<file path="config.mk">
export PLATFORM = ihp-sg13g2
export DESIGN_NAME = uart_tx
export DESIGN_NICKNAME = d
export VERILOG_FILES = /design/src/rtl/uart_pkg.sv /design/src/rtl/uart_baud_tick.sv /design/src/rtl/uart_tx.sv
export SDC_FILE = /design/constraint.sdc
export NUM_CORES = 1
export LEC_CHECK = 0
export ABC_CLOCK_PERIOD_IN_PS = 2700
export BUFFER_PORTS_ARGS = -buffer_cell sg13g2_buf_4
export CORE_AREA = 30 30 93 96
export CTS_CLUSTER_DIAMETER = 200
export CTS_CLUSTER_SIZE = 4
export DETAILED_ROUTE_END_ITERATION = 10
export DIE_AREA = 0 0 123 126
export SYNTH_ARGS = -nofsm -noshare
export SYNTH_HDL_FRONTEND = slang
export SYNTH_SLANG_ARGS = --single-unit
</file>
<file path="constraint.sdc">
create_clock -name clk -period 2.7 [get_ports clk]
set_clock_uncertainty 0.1 [all_clocks]
set_input_delay 0.54 -clock clk [delete_from_list [all_inputs] [get_ports clk]]
set_output_delay 0.54 -clock clk [all_outputs]
set_load 0.05 [all_outputs]
</file>
<file path="src/rtl/uart_pkg.sv">
// uart_pkg: shared UART state encoding and framing constants
package uart_pkg;

    typedef enum logic [2:0] {
        IDLE,
        START,
        DATA,
        PARITY,
        STOP
    } tx_state_t;

    localparam int   DATA_BITS  = 8;
    localparam int   STOP_BITS  = 1;
    localparam logic IDLE_LEVEL = 1'b1;

endpackage

</file>
<file path="src/rtl/uart_baud_tick.sv">
// uart_baud_tick: bit-period counter producing a one-cycle bit_done strobe
module uart_baud_tick #(
    parameter int CLKS_PER_BIT = 1
) (
    input  logic clk,
    input  logic rst,
    input  logic restart,
    input  logic enable,
    output logic bit_done
);

    localparam int W = $clog2(CLKS_PER_BIT + 1);

    logic [W-1:0] cnt;

    assign bit_done = enable && (cnt == W'(CLKS_PER_BIT - 1));

    always_ff @(posedge clk) begin
        if (rst || restart)
            cnt <= '0;
        else if (enable)
            cnt <= bit_done ? '0 : cnt + W'(1);
    end

endmodule

</file>
<file path="src/rtl/uart_tx.sv">
// uart_tx: 8-bit async serial transmitter, start/8 data LSB first/stop; UART_TX_PARITY_EN adds an even-parity bit
module uart_tx
    import uart_pkg::*;
#(
    parameter int CLKS_PER_BIT = 1
) (
    input  logic       clk,
    input  logic       rst,
    input  logic       start,
    input  logic [7:0] data_in,
    output logic       data_out,
    output logic       busy
);

    localparam logic [2:0] LAST_BIT = 3'(DATA_BITS - 1);

    tx_state_t  state, state_n;
    logic [7:0] shift, shift_n;
    logic [2:0] idx, idx_n;
    logic       data_n;
    logic       restart;
    logic       bit_done;
`ifdef UART_TX_PARITY_EN
    logic       par, par_n;
`endif

    uart_baud_tick #(
        .CLKS_PER_BIT(CLKS_PER_BIT)
    ) u_tick (
        .clk     (clk),
        .rst     (rst),
        .restart (restart),
        .enable  (state != IDLE),
        .bit_done(bit_done)
    );

    always_comb begin
        state_n = state;
        shift_n = shift;
        idx_n   = idx;
        restart = 1'b0;
`ifdef UART_TX_PARITY_EN
        par_n   = par;
`endif
        case (state)
            IDLE: if (start) begin
                state_n = START;
                shift_n = data_in;
                idx_n   = 3'd0;
                restart = 1'b1;
`ifdef UART_TX_PARITY_EN
                par_n   = ^data_in;
`endif
            end
            START: if (bit_done) state_n = DATA;
            DATA: if (bit_done) begin
                shift_n = shift >> 1;
                idx_n   = idx + 3'd1;
`ifdef UART_TX_PARITY_EN
                if (idx == LAST_BIT) state_n = PARITY;
`else
                if (idx == LAST_BIT) state_n = STOP;
`endif
            end
`ifdef UART_TX_PARITY_EN
            PARITY: if (bit_done) state_n = STOP;
`endif
            STOP: if (bit_done) state_n = IDLE;
            default: state_n = IDLE;
        endcase
        // line level is derived from the next state so the output register leads nothing combinationally
        data_n = (state_n == START) ? ~IDLE_LEVEL : (state_n == DATA) ? shift_n[0] : IDLE_LEVEL;
`ifdef UART_TX_PARITY_EN
        if (state_n == PARITY) data_n = par_n;
`endif
    end

    always_ff @(posedge clk) begin
        if (rst) begin
            state    <= IDLE;
            shift    <= '0;
            idx      <= '0;
            data_out <= IDLE_LEVEL;
            busy     <= 1'b0;
`ifdef UART_TX_PARITY_EN
            par      <= 1'b0;
`endif
        end else begin
            state    <= state_n;
            shift    <= shift_n;
            idx      <= idx_n;
            data_out <= data_n;
            busy     <= (state_n != IDLE);
`ifdef UART_TX_PARITY_EN
            par      <= par_n;
`endif
        end
    end

endmodule

</file>
# Yosys cells after proc, flatten, opt, wreduce, memory -nomap -nowiden
# Index checks and enable logic that the tools add are counted.
[word_totals]
reg_bits = 17
latchBits = 0
ram_bits = 0
mem_bits_ro = 0
inputBits = 11
output_inout_bits = 2
wordCells = 42
memories = 0
[classes]
addsub = 2
n_mul = 0
div_mod_pow = 0
order_cmp = 0
eq_ne = 8
shift = 0
n_mux = 17
bitwise_logic = 1
n_reduce_logical = 7
[op_table]
columns = ["op", "count"]
rows = [
  ["3-bit 2-to-1 mux", 7],
  ["8-bit 2-to-1 mux", 2],
  ["8-bit case mux with 2 select lines", 1],
  ["3-bit case mux with 4 select lines", 1],
  ["3-bit by 1-bit equality test with 1-bit output (second input constant)", 2],
  ["3-bit by 2-bit equality test with 1-bit output (second input constant)", 2],
  ["3-bit equality test (second input constant)", 2],
  ["3-bit case mux with 2 select lines", 1],
  ["3-bit nonzero test", 2],
  ["1-bit 2-to-1 mux", 5],
  ["3-bit by 1-bit adder with 3-bit output (second input constant)", 1],
  ["3-bit zero test", 1],
  ["3-bit AND reduction", 1],
  ["2-bit by 1-bit != test with 1-bit output (second input constant)", 1],
  ["2-bit != test (second input constant)", 1],
  ["2-bit nonzero test", 1],
  ["1-bit adder (second input constant)", 1],
  ["1-bit logical AND", 1],
  ["1-bit logical OR", 1],
  ["1-bit NOT", 1],
]

# Longest topological paths before layout
# Gate-level depths: netlist of run 1.
[depth]
depth_word = 7
mapped_depth = 5
mapped_depth_nobuf = 4

# Cells and area by module
# A second synthesis of run 1 with hierarchy kept.
[unflattened]
hier_cells = 84
hier_area_um2 = 1518.3
[by_module_without_submodules]
columns = ["mod", "n_inst", "cells_per_inst", "area_per_inst_um2", "seq_area_each_um2"]
rows = [
  ["uart_tx", 1, 79, 1420.3, 783.8],
  ["uart_baud_tick", 1, 5, 98.0, 49.0],
]

# Worst setup path after synthesis of run 1
# Ideal clock, no wire load.
[synth_timing]
kind = "input -> register"
start = "input port start"
end = "register shift[7]"
setup_time_ns = 0.126
arrival_time_ns = 1.001
required_ns = 2.474
setup_slack_ns = 1.473
path_stages = 5
path_buffers = 1
path_cell_list = "nor2b_1 > and2_1 > buf_2 > or3_2 > a21oi_1"
[synth_via]
elab_chain_cells = 2
[synth_lines]
columns = ["element", "line", "rtl"]
rows = [
  ["from (decl)", "uart_tx.sv:9", "input logic start,"],
  ["2-bit != test (no line)", "--", ""],
  ["3-bit AND reduction (no line)", "--", ""],
  ["to (signal assigned)", "uart_tx.sv:90", "shift <= shift_n;"],
  ["to (decl)", "uart_tx.sv:18", "logic [7:0] shift, shift_n;"],
]
# No other way between the ends.
# A chain may end at the register's enable or synchronous reset.

# Worst setup path after layout of run 1
[layout_timing]
start = "input port start"
end = "register idx[0]"
[layout_via]
elab_chain_cells = 2
[layout_lines]
columns = ["element", "line", "rtl"]
rows = [
  ["2-bit != test (no line)", "--", ""],
  ["3-bit AND reduction (no line)", "--", ""],
  ["to (signal assigned)", "uart_tx.sv:91", "idx <= idx_n;"],
  ["to (decl)", "uart_tx.sv:19", "logic [2:0] idx, idx_n;"],
]
# No other way between the ends.

==> impl_metrics.json, run 1 <==
{
  "ioPinCount": 13,
  "worst_pin_slew_ns": 0.2753,
  "regToRegEndpoint": "idx[0]",
  "dp.final_hpwl_microns": 1942,
  "dr.first_iter.drc_count": 40,
  "totalNegativeSetupSlack_ns": 0,
  "sequential_cell_area_sq_um": 832.8,
  "crit_arrival_ns": 1.26,
  "maximum_operating_frequency_mhz": 767.5,
  "synth.lib_cells_used.distinct": 26,
  "layout.cells.most_common_list": "dfrbpq_1, tiehi, a21oi_1, buf_4, nand2_1",
  "yosys.area_share.simple_pct": 22.56,
  "clock_latency_ns": 0.19,
  "well_tap_cells": 0,
  "num_rows": 17,
  "viasPerCell": 5.447,
  "clock_path_buffers": 2,
  "hold_end": "shift[6]",
  "final_core_util_pct": 45.84,
  "dr_total_vias": 670,
  "grt_pass1_vias": 735,
  "wire_per_inst_microns": 20.89,
  "post_cts_resize_count": 0,
  "antenna_found_initial": 0,
  "max-slew-margin-rel_pct": 89.02,
  "synth_comb_area_leader": "simple AND/OR/NAND/NOR gates",
  "cts_htree_levels": 2,
  "postLayoutCellArea_sq_mm": 0.001838,
  "gp_routability_congestion": 0.4920,
  "synthesis.area_sq_mm": 0.001504,
  "drt_pass1_iterations": 2,
  "timing.hold.worst.start": "shift[6]",
  "ctsHoldBuffers": 0,
  "post-cts-setup-buffers": 0,
  "fp.dieArea_sq_mm": 0.01550,
  "synth.mux.area_fraction_pct": 2.413,
  "pins_over_their_fanout_limit": 0,
  "setup_violations": 0,
  "num-nets-final": 133,
  "fraction_of_the_mapped_netlist_area_in_compound_gates_pct": 14.82,
  "path_clk_slew_ns": 0.06,
  "cp_max_fo": 8,
  "ys_seq_elements": 17,
  "worstSetupStartpointType": "input port",
  "timing.critical_path.to_type": "flip-flop",
  "peakVddDrop_v": 0.002193,
  "synth-xor-area-share_pct": 0,
  "placed_area_sq_mm": 0.001776,
  "number_of_cell_instances_on_the_worst_register_to_register_path": 5,
  "report.final.slew_viol_count": 0,
  "timing.setup.critical_path_class": "input port to flip-flop",
  "run_status": "completed",
  "min_period_over_period_pct": 48.25,
  "worstPathRequired_ns": 2.66,
  "timing.hold.worst_path_depth": 2,
  "floorplan.initialDensity_pct": 37.51,
  "yosys_warnings": 1,
  "clock_buffers_created_by_tritoncts": 5,
  "ant_nets": 0,
  "synth_seq_area_share_pct": 55.38,
  "antennaDiodeCount": 0,
  "area_growth_syn_to_layout_pct": 22.20,
  "p_leak_nw": 142.1,
  "r2r_start": "state[1]",
  "chip_width_microns": 123,
  "cts_tree": "done",
  "fin_crit_ns": 1.303,
  "multi_input_area_sq_um": 598.8,
  "final_hold_viol_count": 0,
  "grt.overflow.total": 0,
  "drt_drc_violations_left": 0,
  "cts.sink_count": 17,
  "fp.coreArea_sq_mm": 0.004010,
  "setup_repair_after_global_routing_missed_its_margin": "false",
  "die-height_microns": 126,
  "syn_inst": 86,
  "n_fill_cell": 248,
  "wire_length_of_the_first_global_routing_pass_microns": 4478,
  "hold_path_class": "flip-flop to flip-flop",
  "final_layout_size_suffix_gt1_share_pct": 16.26,
  "max_cap_viol_count": 0,
  "pwr_density_cell_mw_per_mm2": 278.4,
  "cts.root.buffer_cell": "buf_2",
  "syn-mean-instance-area_sq_um": 17.49,
  "port-buffer-count": 12,
  "wl_microns": 2570,
  "reg2reg_setup_slack_ns": 1.57,
  "grt_start_max_net_pins": 9,
  "grtUsageTotal_pct": 2.616
}
==> final cells by class <==
class                           instances  share of cell area, %
Clock inverter                          3                 0.8884
Clock buffer                            5                  2.468
Tie cell                               17                  6.713
Inverter                                2                 0.5923
Sequential cell                        17                  45.31
Multi-Input combinational cell         62                  32.58
Timing Repair Buffer                   17                  11.45
==> cells in the mapped netlist, drive strengths merged <==
cell | instances | area share, %
o21ai | 3 | 1.8
nor3 | 2 | 1.7
and2 | 2 | 1.2
dfrbpq | 17 | 55
nor4 | 3 | 2.2
nor2 | 5 | 2.4
nand3b | 1 | 0.84
tiehi | 1 | 0.48
a22oi | 8 | 5.8
buf | 4 | 3.6
a21oi | 12 | 7.2
nor2b | 5 | 3.0
or2 | 2 | 1.3
or4 | 1 | 0.97
inv | 2 | 0.72
nand2 | 11 | 5.3
nand2b | 1 | 0.60
or3 | 2 | 1.8
nand3 | 2 | 1.2
mux2 | 2 | 2.4
==> power breakdown <==
group | total (mW) | internal, mW | switching [mW]
logic | 0.0539 | 0.0245 | 0.0294
clock network | 0.0949 | 0.0400 | 0.0548
registers | 0.363 | 0.357 | 0.00569
==> registers in the layout (all words and copies together) (netlist names) <==
| name | count |
|---|---|
| shift | 8 |
| idx | 3 |
| data_out | 1 |
| busy | 1 |
| u_tick.cnt | 1 |
| state | 3 |
==> per-layer routing <==
metal / vias to the layer above / GRT usage, % / wire length, microns
Metal2: 295 / 6.334 / 1342
Metal5: - / 0 / 0
Metal4: 0 / 0 / 47
Metal3: 5 / 4.367 / 1180
Metal1: 370 / - / -
==> kinds of logic after synthesis <==
logic type	Yosys count
compound gates	23
mux	2
other cells	1
simple gates	37
buf+inv	6
flops	17
==> worst max path at each step <==
| stage | startpoint | endpoint | slack [ns] | depth (start not counted) |
|---|---|---|---|---|
| global placement | start | idx[0] | 1.26 | 6 |
| global route | start | idx[0] | 1.35 | 6 |
| CTS | start | idx[0] | 1.40 | 6 |
| detailed placement | start | idx[0] | 1.21 | 6 |
| floorplan | start | shift[7] | 1.47 | 5 |
| finish | start | idx[0] | 1.40 | 6 |
==> critical path, cell delays in order <==
cell,delay [ns]
buf_4,0.06
nor2b_1,0.07
o21ai_1,0.16
buf_1,0.20
mux2_1,0.13
nor2b_1,0.09
==> metrics by stage <==
step	power [mW]	hold slack, ns	setup WS (ns)	cells
2_1_floorplan	0.4027	0.1722	1.473	102
3_3_place_gp	0.4215	0.1980	1.256	115
3_5_place_dp	0.4218	0.1913	1.209	115
4_1_cts	0.5163	0.2076	1.401	123
5_1_grt	0.5335	0.2270	1.353	123
6_report	0.5118	0.2031	1.397	123
(Power assumes the default switching activity.)
==> run 2: changes to the inputs <==
--- a/config.mk
+++ b/config.mk
@@ -5,7 +5,7 @@
 export SDC_FILE = /design/constraint.sdc
 export NUM_CORES = 1
 export LEC_CHECK = 0
-export ABC_CLOCK_PERIOD_IN_PS = 2700
+export ABC_CLOCK_PERIOD_IN_PS = 1100
 export BUFFER_PORTS_ARGS = -buffer_cell sg13g2_buf_4
 export CORE_AREA = 30 30 93 96
 export CTS_CLUSTER_DIAMETER = 200
==> constraint.sdc (replaced) <==
create_clock -name clk -period 1.1 [get_ports clk]
set_clock_uncertainty 0.1 [all_clocks]
set_input_delay 0.22 -clock clk [delete_from_list [all_inputs] [get_ports clk]]
set_output_delay 0.22 -clock clk [all_outputs]
set_load 0.05 [all_outputs]
==> run 2 against run 1 <==
Net effect: flip-flop and latch count unchanged; combinational power increased to 2.7 times the previous value; utilization increased by 1.7 points; power increased by 150%; design area increased by 3.8%; worst hold slack got worse by 0.11 ns; critical path depth decreased by 1; global-route usage about the same; sequential share of layout area decreased by 1.4 points; cell count increased by 4.9%; critical endpoint is now busy.
==> impl_metrics.json, run 2 (synthesis gave the netlist of run 1 again) <==
{
  "ioPinCount": 13,
  "min_period_over_period_pct": 92.09,
  "dr_total_vias": 681,
  "post_layout_nonfiller_instances": 129,
  "hold_path_class": "input port to flip-flop",
  "floorplan.initialDensity_pct": 37.51,
  "wire_per_inst_microns": 20.37,
  "worst_pin_slew_ns": 0.2591,
  "series_of_cell_instances_along_the_critical_path": "buf_1, nor4_1, nand2_1, o21ai_1, or3_1",
  "metal3RoutedLength_microns": 1180,
  "grt.overflow.total": 0,
  "peakVddDrop_v": 0.007441,
  "grt_pass1_vias": 701,
  "run_status": "completed",
  "viasPerCell": 5.279,
  "crit_arrival_ns": 0.99,
  "worstSetupStartpointType": "flip-flop",
  "drt_drc_violations_left": 0,
  "setup_repair_after_global_routing_missed_its_margin": "false",
  "regToRegEndpoint": "busy",
  "final_layout_size_suffix_gt1_share_pct": 19.38,
  "dp.final_hpwl_microns": 2078,
  "cts_htree_levels": 2,
  "worstPathRequired_ns": 1.08,
  "cts.sink_count": 17,
  "hold_end": "u_tick.cnt",
  "fp.coreArea_sq_mm": 0.004010,
  "wire_length_of_the_first_global_routing_pass_microns": 4334,
  "critical_path.top_delay_family": "simple AND/OR/NAND/NOR gates",
  "reg2reg_setup_slack_ns": 0.09,
  "cts.root.buffer_cell": "buf_2",
  "pwr_density_cell_mw_per_mm2": 670.9,
  "report.final.slew_viol_count": 0,
  "dr_wl_metal4_microns": 0,
  "chip_width_microns": 123,
  "ant_nets": 0,
  "antennaDiodeCount": 0,
  "port-buffer-count": 12,
  "maxUsedRoutingLayer": "Metal3",
  "number_of_buffer_and_inverter_stages_on_the_critical_path": 1,
  "fp.dieArea_sq_mm": 0.01550,
  "pins_over_their_fanout_limit": 0,
  "post-place-cells": 121,
  "maximum_operating_frequency_mhz": 987.1,
  "n_fill_cell": 237,
  "timing.hold.worst_path_depth": 2,
  "layout.cells.most_common": "tiehi",
  "ctsHoldBuffers": 0,
  "clock_buffers_created_by_tritoncts": 5,
  "timing.critical_path.to_type": "flip-flop",
  "num-nets-final": 139,
  "well_tap_cells": 0,
  "grt_start_max_net_pins": 9,
  "cts_tree": "done",
  "p_leak_nw": 141.3,
  "largest_registers": "shift: 8 flops, idx: 3 flops, state: 3 flops",
  "number_of_cell_instances_on_the_worst_register_to_register_path": 5,
  "final_hold_viol_count": 0,
  "clock_latency_ns": 0.19,
  "antenna_found_initial": 0,
  "area_growth_syn_to_layout_pct": 26.78,
  "timing.setup.critical_path_class": "flip-flop to flip-flop",
  "grtUsageTotal_pct": 2.609,
  "dr.first_iter.drc_count": 41,
  "fin_crit_ns": 1.013,
  "gp_routability_congestion": 0.4926,
  "path_clk_slew_ns": 0.05,
  "drt_pass1_iterations": 4,
  "cp_slowest_stage_delay_ns": 0.22,
  "metal2_length_microns": 1448,
  "num_rows": 17,
  "setup_violations": 0,
  "timing.hold.worst.start": "rst",
  "layout.cells.most_common_list": "tiehi, dfrbpq_1, a21oi_1, buf_4, nand2_1",
  "r2r_start": "u_tick.cnt",
  "cp_max_fo": 7,
  "max_cap_viol_count": 0,
  "max_reg_flops": 8,
  "die-height_microns": 126,
  "wl_microns": 2628,
  "max-slew-margin-rel_pct": 89.67,
  "regMostFlops": "shift",
  "totalNegativeSetupSlack_ns": 0,
  "timing.critical_path.slowest_stage_cell": "dfrbpq_1",
  "clock_path_buffers": 2
}
## run 2: changes by cell type in the layout (fill, tap and decap cells not counted), sizes merged
cell  previous run  this run
buf             22        28
## run 2: worst max path at each step
stage               startpoint  slack (ns)  depth (start not counted)  endpoint
floorplan             state[0]        0.17                          4    idx[0]
global placement         start        0.05                          6  shift[6]
detailed placement       start        0.03                          6    idx[0]
CTS                   state[1]        0.05                          5    idx[0]
global route        u_tick.cnt       0.006                          5      busy
finish              u_tick.cnt        0.09                          5      busy
## run 2: timing repair
item,CTS,global route
gates resized for setup,0,4
setup buffers,0,0
endpoints found under the hold margin,0,0
endpoints found under the setup margin,0,7
## run 2: area by class of cell
| cell class | instances | area, sq um | area share, % |
|---|---|---|---|
| sequential | 17 | 836.4 | 43.86 |
| multi-input combinational | 62 | 602.4 | 31.59 |
| timing repair buffer | 23 | 272.2 | 14.27 |
| tie | 17 | 123.4 | 6.470 |
| clock buffer | 5 | 45.36 | 2.379 |
| clock inverter | 3 | 16.33 | 0.8563 |
| inverter | 2 | 10.89 | 0.5709 |
## run 2: metrics by stage
stage                     power, mW  area, sq um  setup slack, ns  hold slack, ns  utilization [%]
final                         1.279         1907          0.08697         0.08920            47.56
after global routing          1.331         1907         0.005737         0.07971            47.56
after CTS                     1.290         1898          0.05421         0.08468            47.33
after detailed placement      1.049         1836          0.02929          0.1930            45.79
after global placement        1.048         1836          0.05348          0.1923            45.79
after floorplan              0.9885         1620           0.1682          0.1722                -
## run 2: where the power goes
part           switching [mW]  internal, mW  total, mW
logic                  0.0763        0.0721      0.148
registers              0.0137         0.877      0.891
clock network           0.141        0.0983      0.240
## run 2: per-layer routing
layer   vias up  global-route usage [%]
Metal1      382                       -
Metal2      299                   6.483
Metal3        0                   4.232
Metal4        0                       0
Metal5        -                       0
==> run 3: changes to the inputs <==
--- a/config.mk
+++ b/config.mk
@@ -7,11 +7,14 @@
 export LEC_CHECK = 0
 export ABC_CLOCK_PERIOD_IN_PS = 1100
 export BUFFER_PORTS_ARGS = -buffer_cell sg13g2_buf_4
+export CELL_PAD_IN_SITES_DETAIL_PLACEMENT = 0
+export CELL_PAD_IN_SITES_GLOBAL_PLACEMENT = 1
 export CORE_AREA = 30 30 93 96
 export CTS_CLUSTER_DIAMETER = 200
 export CTS_CLUSTER_SIZE = 4
 export DETAILED_ROUTE_END_ITERATION = 10
 export DIE_AREA = 0 0 123 126
+export PLACE_DENSITY_LB_ADDON = 0.1
 export SYNTH_ARGS = -nofsm -noshare
 export SYNTH_HDL_FRONTEND = slang
 export SYNTH_SLANG_ARGS = --single-unit
==> run 3 against run 2 <==
Net effect: worst setup slack improved by 0.0017 ns; utilization rose by 1.4 points; count of clock-buffer cells in the layout did not move; fmax grew 0.17%; cell count up 4.7%; global-route usage rose by 0.11 points; sequential power about the same; flip-flop and latch count is the same; first-iteration DRC count down 56%; via count increased by 2.9%; sequential share of layout area shrank 1.4 points; critical endpoint is now data_out.
==> impl_metrics.json, run 3 (synthesis gave the netlist of run 1 again) <==
{
  "run_status": "completed",
  "crit_arrival_ns": 0.98,
  "port-buffer-count": 12,
  "max_cap_viol_count": 0,
  "finalPower_mw": 1.283,
  "area_growth_syn_to_layout_pct": 30.40,
  "grtUsagemetal2_pct": 6.812,
  "drt_drc_violations_left": 0,
  "final_hold_viol_count": 0,
  "dr_total_vias": 701,
  "series_of_cell_instances_along_the_critical_path": "nor2b_1, o21ai_1, buf_1, a22oi_1, a21oi_1",
  "worst_pin_slew_ns": 0.1870,
  "n_fill_cell": 244,
  "peakVddDrop_v": 0.004959,
  "pwr_density_cell_mw_per_mm2": 654.2,
  "chip_width_microns": 123,
  "fin_crit_ns": 1.011,
  "ctsHoldBuffers": 0,
  "well_tap_cells": 0,
  "gp_routability_congestion": 0.4746,
  "fp.dieArea_sq_mm": 0.01550,
  "sequential_cell_area_sq_um": 832.8,
  "min_period_over_period_pct": 91.93,
  "critical_path.top_delay_family": "compound AO/OA/AOI/OAI gates",
  "path_clk_slew_ns": 0.06,
  "timing.critical_path.to_type": "flip-flop",
  "wire_length_of_the_first_global_routing_pass_microns": 4557,
  "timing.critical_path.slowest_stage_cell": "dfrbpq_1",
  "totalNegativeSetupSlack_ns": 0,
  "num_rows": 17,
  "cp_slowest_stage_delay_ns": 0.23,
  "die-height_microns": 126,
  "regMostFlops": "shift",
  "grt_start_max_net_pins": 9,
  "viasPerCell": 5.193,
  "dr.first_iter.drc_count": 18,
  "cts_tree": "done",
  "postLayoutCellArea_sq_mm": 0.001961,
  "floorplan.initialDensity_pct": 37.51,
  "num-nets-final": 145,
  "wl_microns": 2632,
  "final_layout_size_suffix_gt1_share_pct": 17.78,
  "clock_latency_ns": 0.19,
  "drt_pass1_iterations": 5,
  "timing.setup.critical_path_class": "flip-flop to flip-flop",
  "fp.coreArea_sq_mm": 0.004010,
  "antennaDiodeCount": 0,
  "antenna_found_initial": 0,
  "wire_per_inst_microns": 19.50,
  "worstPathRequired_ns": 1.07,
  "max-slew-margin-rel_pct": 92.54,
  "use_metal4_pct": 0,
  "number_of_buffer_and_inverter_stages_on_the_critical_path": 1,
  "largest_registers": "shift: 8 flops, idx: 3 flops, state: 3 flops",
  "multi_input_area_sq_um": 598.8,
  "dp.final_hpwl_microns": 2108,
  "ant_nets": 0,
  "cts_htree_levels": 2,
  "worstSetupStartpointType": "flip-flop",
  "cts.sink_count": 17,
  "cp_max_fo": 5,
  "clock_buffers_created_by_tritoncts": 5,
  "grtUsageTotal_pct": 2.719,
  "report.final.slew_viol_count": 0,
  "globalRoute.busiestLayer": "Metal2",
  "setup_violations": 0,
  "grt.overflow.total": 0,
  "grtUsagemetal3_pct": 4.367,
  "pins_over_their_fanout_limit": 0,
  "grt_pass1_vias": 776,
  "cts.root.buffer_cell": "buf_2",
  "layout.cells.most_common_list": "dfrbpq_1, tiehi, buf_1, a21oi_1, buf_4",
  "clock_path_buffers": 2,
  "max_reg_flops": 8,
  "ioPinCount": 13,
  "placed_area_sq_mm": 0.001891,
  "p_leak_nw": 136.2,
  "hold_path_class": "input port to flip-flop",
  "maximum_operating_frequency_mhz": 988.8
}
run 3: cell count changes in the layout (fill, tap and decap cells not counted), sizes merged:
cell	previous run	this run
buf	28	34
run 3: what timing repair did:
item / CTS / global route
setup buffers: 0 / 1
resized for setup: 0 / 1
setup endpoints to repair: 0 / 6
run 3: where the power goes:
part	total [mW]	switching (mW)	internal (mW)
sequential	0.889	0.0123	0.876
combinational	0.154	0.0787	0.0757
clock	0.240	0.141	0.0983
run 3: cell type report:
class                      count  area share, %
clock buffer                   5          2.313
clock inverter                 3         0.8326
multi-input combinational     62          30.53
timing repair buffer          29          17.02
inverter                       2         0.5550
tie                           17          6.290
sequential                    17          42.46
run 3: per-stage QoR:
step	hold slack, ns	instances	setup WS, ns	utilization, %
after global routing	0.08347	135	-0.007041	48.91
after detailed placement	0.1937	126	-0.01460	47.15
final	0.1046	135	0.08872	48.91
after floorplan	0.1722	102	0.1682	-
after CTS	0.09220	134	0.05274	48.69
after global placement	0.1902	126	0.009871	47.15
run 3: worst reg2reg max path, stage by stage, from the launching register on:
cell and delay, ns:
dfrbpq_1 0.23, nor2b_1 0.13, o21ai_1 0.12, buf_1 0.10, a22oi_1 0.13, a21oi_1 0.09
run 3: metal layers:
metal	routed length, microns	up-vias
Metal5	0	-
Metal3	1178	8
Metal2	1395	297
Metal4	58	0
Metal1	-	396
run 3: worst paths after layout:
kind / from / endpoint / slack (ns) / depth (start not counted)
setup reg to reg: state[1] / data_out / 0.09 / 5
setup / recovery: state[1] / data_out / 0.09 / 5
hold reg to reg: shift[3] / shift[3] / 0.21 / 2
hold / removal: data_in[7] / shift[7] / 0.10 / 3
